$ cat config.mk
export PLATFORM = asap7
export DESIGN_NAME = layer_io_sequencer
export DESIGN_NICKNAME = d
export VERILOG_FILES = /design/src/rtl/layer_io_pkg.sv /design/src/rtl/layer_io_sequencer.sv
export SDC_FILE = /design/constraint.sdc
export NUM_CORES = 1
export LEC_CHECK = 0
export ABC_AREA = 1
export ABC_CLOCK_PERIOD_IN_PS = 625
export BUFFER_PORTS_ARGS = -buffer_cell BUFx2_ASAP7_75t_R
export CAP_MARGIN = 20
export CORE_AREA = 1.2 1.2 28.8 29
export CORNER = BC
export CTS_CLUSTER_SIZE = 14
export DETAILED_ROUTE_END_ITERATION = 8
export DIE_AREA = 0 0 30 30.2
export HOLD_SLACK_MARGIN = 10.0
export PLACE_DENSITY = 0.86
export SLEW_MARGIN = 30
export SYNTH_ARGS = -nofsm -noshare
export SYNTH_HDL_FRONTEND = slang
export SYNTH_SLANG_ARGS = --single-unit
$ cat constraint.sdc
# times in ps, capacitances in fF
create_clock -name clk -period 625 [get_ports clk]
set_input_delay 62.5 -clock clk [delete_from_list [all_inputs] [get_ports clk]]
set_output_delay 62.5 -clock clk [all_outputs]
set_load 10 [all_outputs]
$ cat src/rtl/layer_io_pkg.sv
// Shared definitions for the layer I/O sequencer and the benches that drive it.
//   state_e    : sequencer phases (load activations, wait for node, send results)
//   DATA_W_DEF : default word width
//   FP_*       : single-precision constants handy for stimulus
package layer_io_pkg;

    localparam int DATA_W_DEF = 32;

    typedef enum logic [1:0] {
        LOAD = 2'd0,
        WAIT = 2'd1,
        SEND = 2'd2
    } state_e;

    localparam logic [31:0] FP_ZERO = 32'h0000_0000;
    localparam logic [31:0] FP_ONE  = 32'h3F80_0000;
    localparam logic [31:0] FP_TWO  = 32'h4000_0000;

endpackage

$ cat src/rtl/layer_io_sequencer.sv
// Feeds one fully-connected layer stage: collects NUM_IN words from a serial
// valid/ready stream onto a parallel activation bus, waits NODE_LAT edges for
// the stage's registered outputs, captures NUM_OUT result words and streams
// them back out serially. Words are opaque bits and pass through untouched.
//
// Ports:
//   clk, rst_n            clock, synchronous active-low reset
//   s_data/s_valid/s_ready  serial activation input stream
//   a_bus, a_valid        parallel activations (word k at [k*DATA_W +: DATA_W])
//   res_in                node outputs (word j at [j*DATA_W +: DATA_W])
//   m_data/m_valid/m_ready/m_last  serial result output stream
//   busy                  high whenever not loading
//
// state | meaning
// ------+------------------------------------------------------------
// LOAD  | accept activation words into a_bus, one per handshake
// WAIT  | a_bus frozen and valid; count edges until res_in has settled
// SEND  | stream captured results out, word 0 first, m_last on the final one
module layer_io_sequencer
    import layer_io_pkg::*;
#(
    parameter int NUM_IN   = 15,
    parameter int NUM_OUT  = 4,
    parameter int DATA_W   = DATA_W_DEF,
    parameter int NODE_LAT = 1
) (
    input  logic                       clk,
    input  logic                       rst_n,
    input  logic [DATA_W-1:0]          s_data,
    input  logic                       s_valid,
    output logic                       s_ready,
    output logic [NUM_IN*DATA_W-1:0]   a_bus,
    output logic                       a_valid,
    input  logic [NUM_OUT*DATA_W-1:0]  res_in,
    output logic [DATA_W-1:0]          m_data,
    output logic                       m_valid,
    input  logic                       m_ready,
    output logic                       m_last,
    output logic                       busy
);

    localparam logic [1:0] ST_LOAD = 2'(LOAD);
    localparam logic [1:0] ST_WAIT = 2'(WAIT);
    localparam logic [1:0] ST_SEND = 2'(SEND);

    localparam int IN_W   = (NUM_IN > 1)   ? $clog2(NUM_IN)       : 1;
    localparam int OUT_W  = (NUM_OUT > 1)  ? $clog2(NUM_OUT)      : 1;
    localparam int WAIT_W = (NODE_LAT > 0) ? $clog2(NODE_LAT + 1) : 1;

    localparam logic [IN_W-1:0]   LAST_IN  = IN_W'(NUM_IN - 1);
    localparam logic [OUT_W-1:0]  LAST_OUT = OUT_W'(NUM_OUT - 1);
    localparam logic [WAIT_W-1:0] LAT_TC   = WAIT_W'(NODE_LAT);

    logic [1:0]                  state_q,   state_d;
    logic [IN_W-1:0]             in_idx_q,  in_idx_d;
    logic [OUT_W-1:0]            out_idx_q, out_idx_d;
    logic [WAIT_W-1:0]           wait_q,    wait_d;
    logic [NUM_IN*DATA_W-1:0]    a_bus_q,   a_bus_d;
    logic [NUM_OUT*DATA_W-1:0]   res_buf_q, res_buf_d;
    logic                        a_valid_q, a_valid_d;
    logic                        m_valid_q, m_valid_d;
    logic                        m_last_q,  m_last_d;
    logic [DATA_W-1:0]           m_data_q,  m_data_d;

    assign s_ready = (state_q == ST_LOAD);
    assign busy    = (state_q != ST_LOAD);
    assign a_bus   = a_bus_q;
    assign a_valid = a_valid_q;
    assign m_data  = m_data_q;
    assign m_valid = m_valid_q;
    assign m_last  = m_last_q;

    always_comb begin
        state_d   = state_q;
        in_idx_d  = in_idx_q;
        out_idx_d = out_idx_q;
        wait_d    = wait_q;
        a_bus_d   = a_bus_q;
        res_buf_d = res_buf_q;
        a_valid_d = a_valid_q;
        m_valid_d = m_valid_q;
        m_last_d  = m_last_q;
        m_data_d  = m_data_q;

        case (state_q)
            ST_LOAD: begin
                if (s_valid && s_ready) begin
                    a_bus_d[int'(in_idx_q)*DATA_W +: DATA_W] = s_data;
                    if (in_idx_q == LAST_IN) begin
                        in_idx_d  = '0;
                        wait_d    = '0;
                        a_valid_d = 1'b1;
                        state_d   = ST_WAIT;
                    end else begin
                        in_idx_d = in_idx_q + IN_W'(1);
                    end
                end
            end
            ST_WAIT: begin
                // Capture one full cycle after the node register has updated.
                if (wait_q == LAT_TC) begin
                    res_buf_d = res_in;
                    out_idx_d = '0;
                    m_valid_d = 1'b1;
                    m_data_d  = res_in[DATA_W-1:0];
                    m_last_d  = (NUM_OUT == 1);
                    state_d   = ST_SEND;
                end else begin
                    wait_d = wait_q + WAIT_W'(1);
                end
            end
            ST_SEND: begin
                if (m_ready) begin
                    if (out_idx_q == LAST_OUT) begin
                        out_idx_d = '0;
                        m_valid_d = 1'b0;
                        m_last_d  = 1'b0;
                        a_valid_d = 1'b0;
                        state_d   = ST_LOAD;
                    end else begin
                        // Preload the next word so m_data stays registered.
                        out_idx_d = out_idx_q + OUT_W'(1);
                        m_data_d  = res_buf_q[int'(out_idx_d)*DATA_W +: DATA_W];
                        m_last_d  = (out_idx_d == LAST_OUT);
                    end
                end
            end
            default: begin
                state_d = ST_LOAD;
            end
        endcase
    end

    always_ff @(posedge clk) begin
        if (!rst_n) begin
            state_q   <= ST_LOAD;
            in_idx_q  <= '0;
            out_idx_q <= '0;
            wait_q    <= '0;
            a_bus_q   <= '0;
            res_buf_q <= '0;
            a_valid_q <= 1'b0;
            m_valid_q <= 1'b0;
            m_last_q  <= 1'b0;
            m_data_q  <= '0;
        end else begin
            state_q   <= state_d;
            in_idx_q  <= in_idx_d;
            out_idx_q <= out_idx_d;
            wait_q    <= wait_d;
            a_bus_q   <= a_bus_d;
            res_buf_q <= res_buf_d;
            a_valid_q <= a_valid_d;
            m_valid_q <= m_valid_d;
            m_last_q  <= m_last_d;
            m_data_q  <= m_data_d;
        end
    end

endmodule
==> out/summary.txt <==
Synth Warn # -> 1
Post_cts resized -> 0
Largest family of logic cells by synthesized area -> compound AO/OA/AOI/OAI gates
Worst reg2reg endpoint -> a_bus[434]
Rel. slew slack -> 25.24%
Mapped Cells -> 3464
CTS root buffer -> BUFx8
Cell seen most often among critical-path stages -> NOR2x1
GRT Overall Usage -> 15.92%
Worst-Margin Slew -> 239.2 ps
RSZ-0062 raised after global routing -> false
Simple-gate share of the synthesized area -> 18.63%
Core area -> 758.5 um^2
Slew Limit Fails -> 0
Slowest cell on crit path -> DFFHQNx1
DIE AREA -> 906.0 um^2
Ranking of synthesized cells by area -> DFFHQNx1 (42%), AOI211x1 (7.7%), NOR2x1 (7.6%)
CP Buf/Inv Count -> 3
Period utilisation layout -> 76.70%
CTS buffer count -> 52
CP endpoint kind -> flip-flop
Pwr Density -> 6405 mW/mm^2
Worst path top cell family by delay -> buffers and inverters
Total number of vias -> 33740
List of most frequent post-synthesis cells -> DFFHQNx1 (652), INVx1 (606), NOR2x1 (390)
Maximum VDD drop -> 0.003346 V
CP Cell Sequence -> INVx2 -> NOR2x1 -> NAND2x1 -> NOR2x1 -> INVx1 -> BUFx3 -> OAI21x1 -> AOI21x1
Flop2flop setup slack -> 146 ps
Clk buf depth -> 3
Worst r2r src -> in_idx_q[1]
Adder-cell share of the synthesized area -> 0%
GRT overflow -> 0
First-pass DRT Iterations -> 4
Min-Delay Path Class -> input port to flip-flop
Library cells used by synthesis -> 31
Reg2Reg Depth -> 8
Share of cells above drive strength 1 -> 31.43%
DP HPWL -> 8754 um
Vias in the first global route -> 29770
Pin count of the biggest net entering global routing -> 99
Port buffer count -> 680
Final period demand of the worst path -> 479.4 ps
Vias/cell -> 7.760
Yosys top cell area share -> 42.09%
First-pass GRT wire length -> 17900 um
XOR/XNOR share of the synthesized area -> 0.03551%
Placed cell count -> 4151
CTS tree -> built
Routed Antenna Nets -> 0
Total wire length -> 12470 um
Hold Path Stages -> 3
Overall Power -> 0.003327 W
Post-Syn Area -> 451.7 um^2
Post-synthesis sequential area ratio -> 42.09%
Fillers -> 3664
Die X -> 30 um
Io pins -> 681
Worst setup path class -> flip-flop to flip-flop
DRC violation count after routing -> 0
Post-synthesis compound-gate area fraction -> 28.18%
M3 wire len -> 5845 um
Placed Instance Area -> 490.5 um^2
1st-iter DRT viols -> 713
Placer Congestion -> 0.6005
Final hold violation count -> 0
Routed len/inst -> 2.867 um
Setup crit start kind -> flip-flop
Clock Sinks -> 652
Worst-path clk slew -> 12 ps
Pleak -> 319.6 nW
# rows -> 102
Worst Path Arrival -> 537 ps
Async SR Flop Fraction -> 0%
Layout Nets -> 4254
WL M4 -> 1859 um
Htree depth -> 2
Crit-path max FO -> 55
Final Cell Area -> 519.4 um^2
Setup violators final -> 0
Total nets after synthesis -> 3628
Critical Path Start -> in_idx_q[1]
Clk Latency, worst-skew pair -> 77 ps
Starting Density -> 59.55%
WP data required -> 683 ps
DRT M2 WL -> 4084 um
Hold path start -> res_in[25]
Post-synthesis sequential element count -> 652
Status -> complete, no violations
Die Y -> 30.20 um
Main synth FF type -> DFFHQNx1
Most frequent cell after synthesis -> DFFHQNx1
CP max stage delay -> 95 ps
# diodes -> 0
Fmax -> 2086 MHz
Final Non-Filler Cells -> 4348
Area Growth Syn to Fin -> 14.99%
Skew final -> 8.570 ps
Total negative slack -> 0 ps
Yosys top cell by area -> DFFHQNx1
Hold Path End -> res_buf_q[25]
MaxCap Viol Count -> 0
Syn Area/Cell -> 0.1304 um^2
[metal layers]
layer  vias up  track usage (%)  part of all wire [%]
M7           -                0                     0
M6           0                0                0.0080
M5           4            4.607                   5.4
M4         595            6.082                    15
M3        2773            31.78                    47
M2       18030            35.59                    33
M1       12340                -                     -
[worst min-delay path, stage by stage]
cell	delay [ps]
BUFx2	12
OA21x2	16
OA21x2	11
[cell type report]
class	instances	area (um^2)	share of cell area, %
flip-flops and latches	652	190.1	36.61
inverters	615	27.08	5.213
well taps	256	7.465	1.437
repair buffers	861	65.55	12.62
clock buffers	54	16.59	3.195
clock inverters	2	0.4811	0.09264
multi-input cells	1908	212.1	40.83
[layout by cell type (no fill, tap or decap), types with 2 or more instances in the layout]
master	instances
AND2x2	17
AND2x4	9
AND3x1	16
AND3x2	2
AND5x1	72
AO21x1	22
AO22x1	3
AOI211x1	199
AOI21x1	255
BUFx16f	55
BUFx2	814
BUFx3	29
BUFx6f	12
BUFx8	5
DFFHQNx1	652
INVx1	604
INVx2	10
NAND2x1	318
NAND2x2	12
NAND3x1	37
NOR2x1	389
NOR2x2	7
NOR3x2	3
OA211x2	96
OA21x2	210
OAI21x1	237
[how the worst max path moves through the flow]
stage / to / slack [ps] / depth (start not counted)
global route: a_bus[438] / 132 / 8
finish: a_bus[434] / 146 / 8
CTS: a_bus[446] / 169 / 8
detailed placement: a_bus[445] / 177 / 7
global placement: a_bus[436] / 180 / 7
floorplan: a_bus[256] / 385 / 8
[cell families (layout without fill, tap and decap cells)]
| family | after synthesis | in the layout |
|---|---|---|
| AOI/OAI and AO/OA | 1023 | 1023 |
| xor gates and xnor gates | 1 | 1 |
| buffers and inverters | 904 | 1532 |
| DFF | 652 | 652 |
| and+or+nand+nor | 884 | 884 |
[metrics by stage]
stage               utilization (%)  hold slack (ps)  worst slack [ps]
floorplan                         -            35.12             385.0
global placement              64.66            36.02             179.6
detailed placement            64.68            36.18             176.6
CTS                           68.20            10.03             169.5
global route                  68.48            10.14             132.0
finish                        68.48            14.49             145.6
[where the power goes]
part / internal (W) / leakage [nW] / total [W] / switching (W)
Sequential: 0.00160 / 107 / 0.00161 / 0.00000881
Clock: 0.000761 / 17.0 / 0.00135 / 0.000591
Combinational: 0.000104 / 195 / 0.000369 / 0.000265
[sequential cells by signal, summed over array words and instances, names as in the netlist]
| signal | cells |
|---|---|
| a_bus | 480 |
| a_valid | 1 |
| in_idx_q | 4 |
| m_data | 32 |
| m_last | 1 |
| m_valid | 1 |
| out_idx_q | 2 |
| res_buf_q | 128 |
| state_q | 2 |
| wait_q | 1 |
[what timing repair did]
action | 4_1_cts | 5_1_grt
setup buffers | 0 | 0
hold buffers | 133 | 2
endpoints found under the hold margin | 142 | 2
Note: power is estimated with default switching activity, not from simulation.
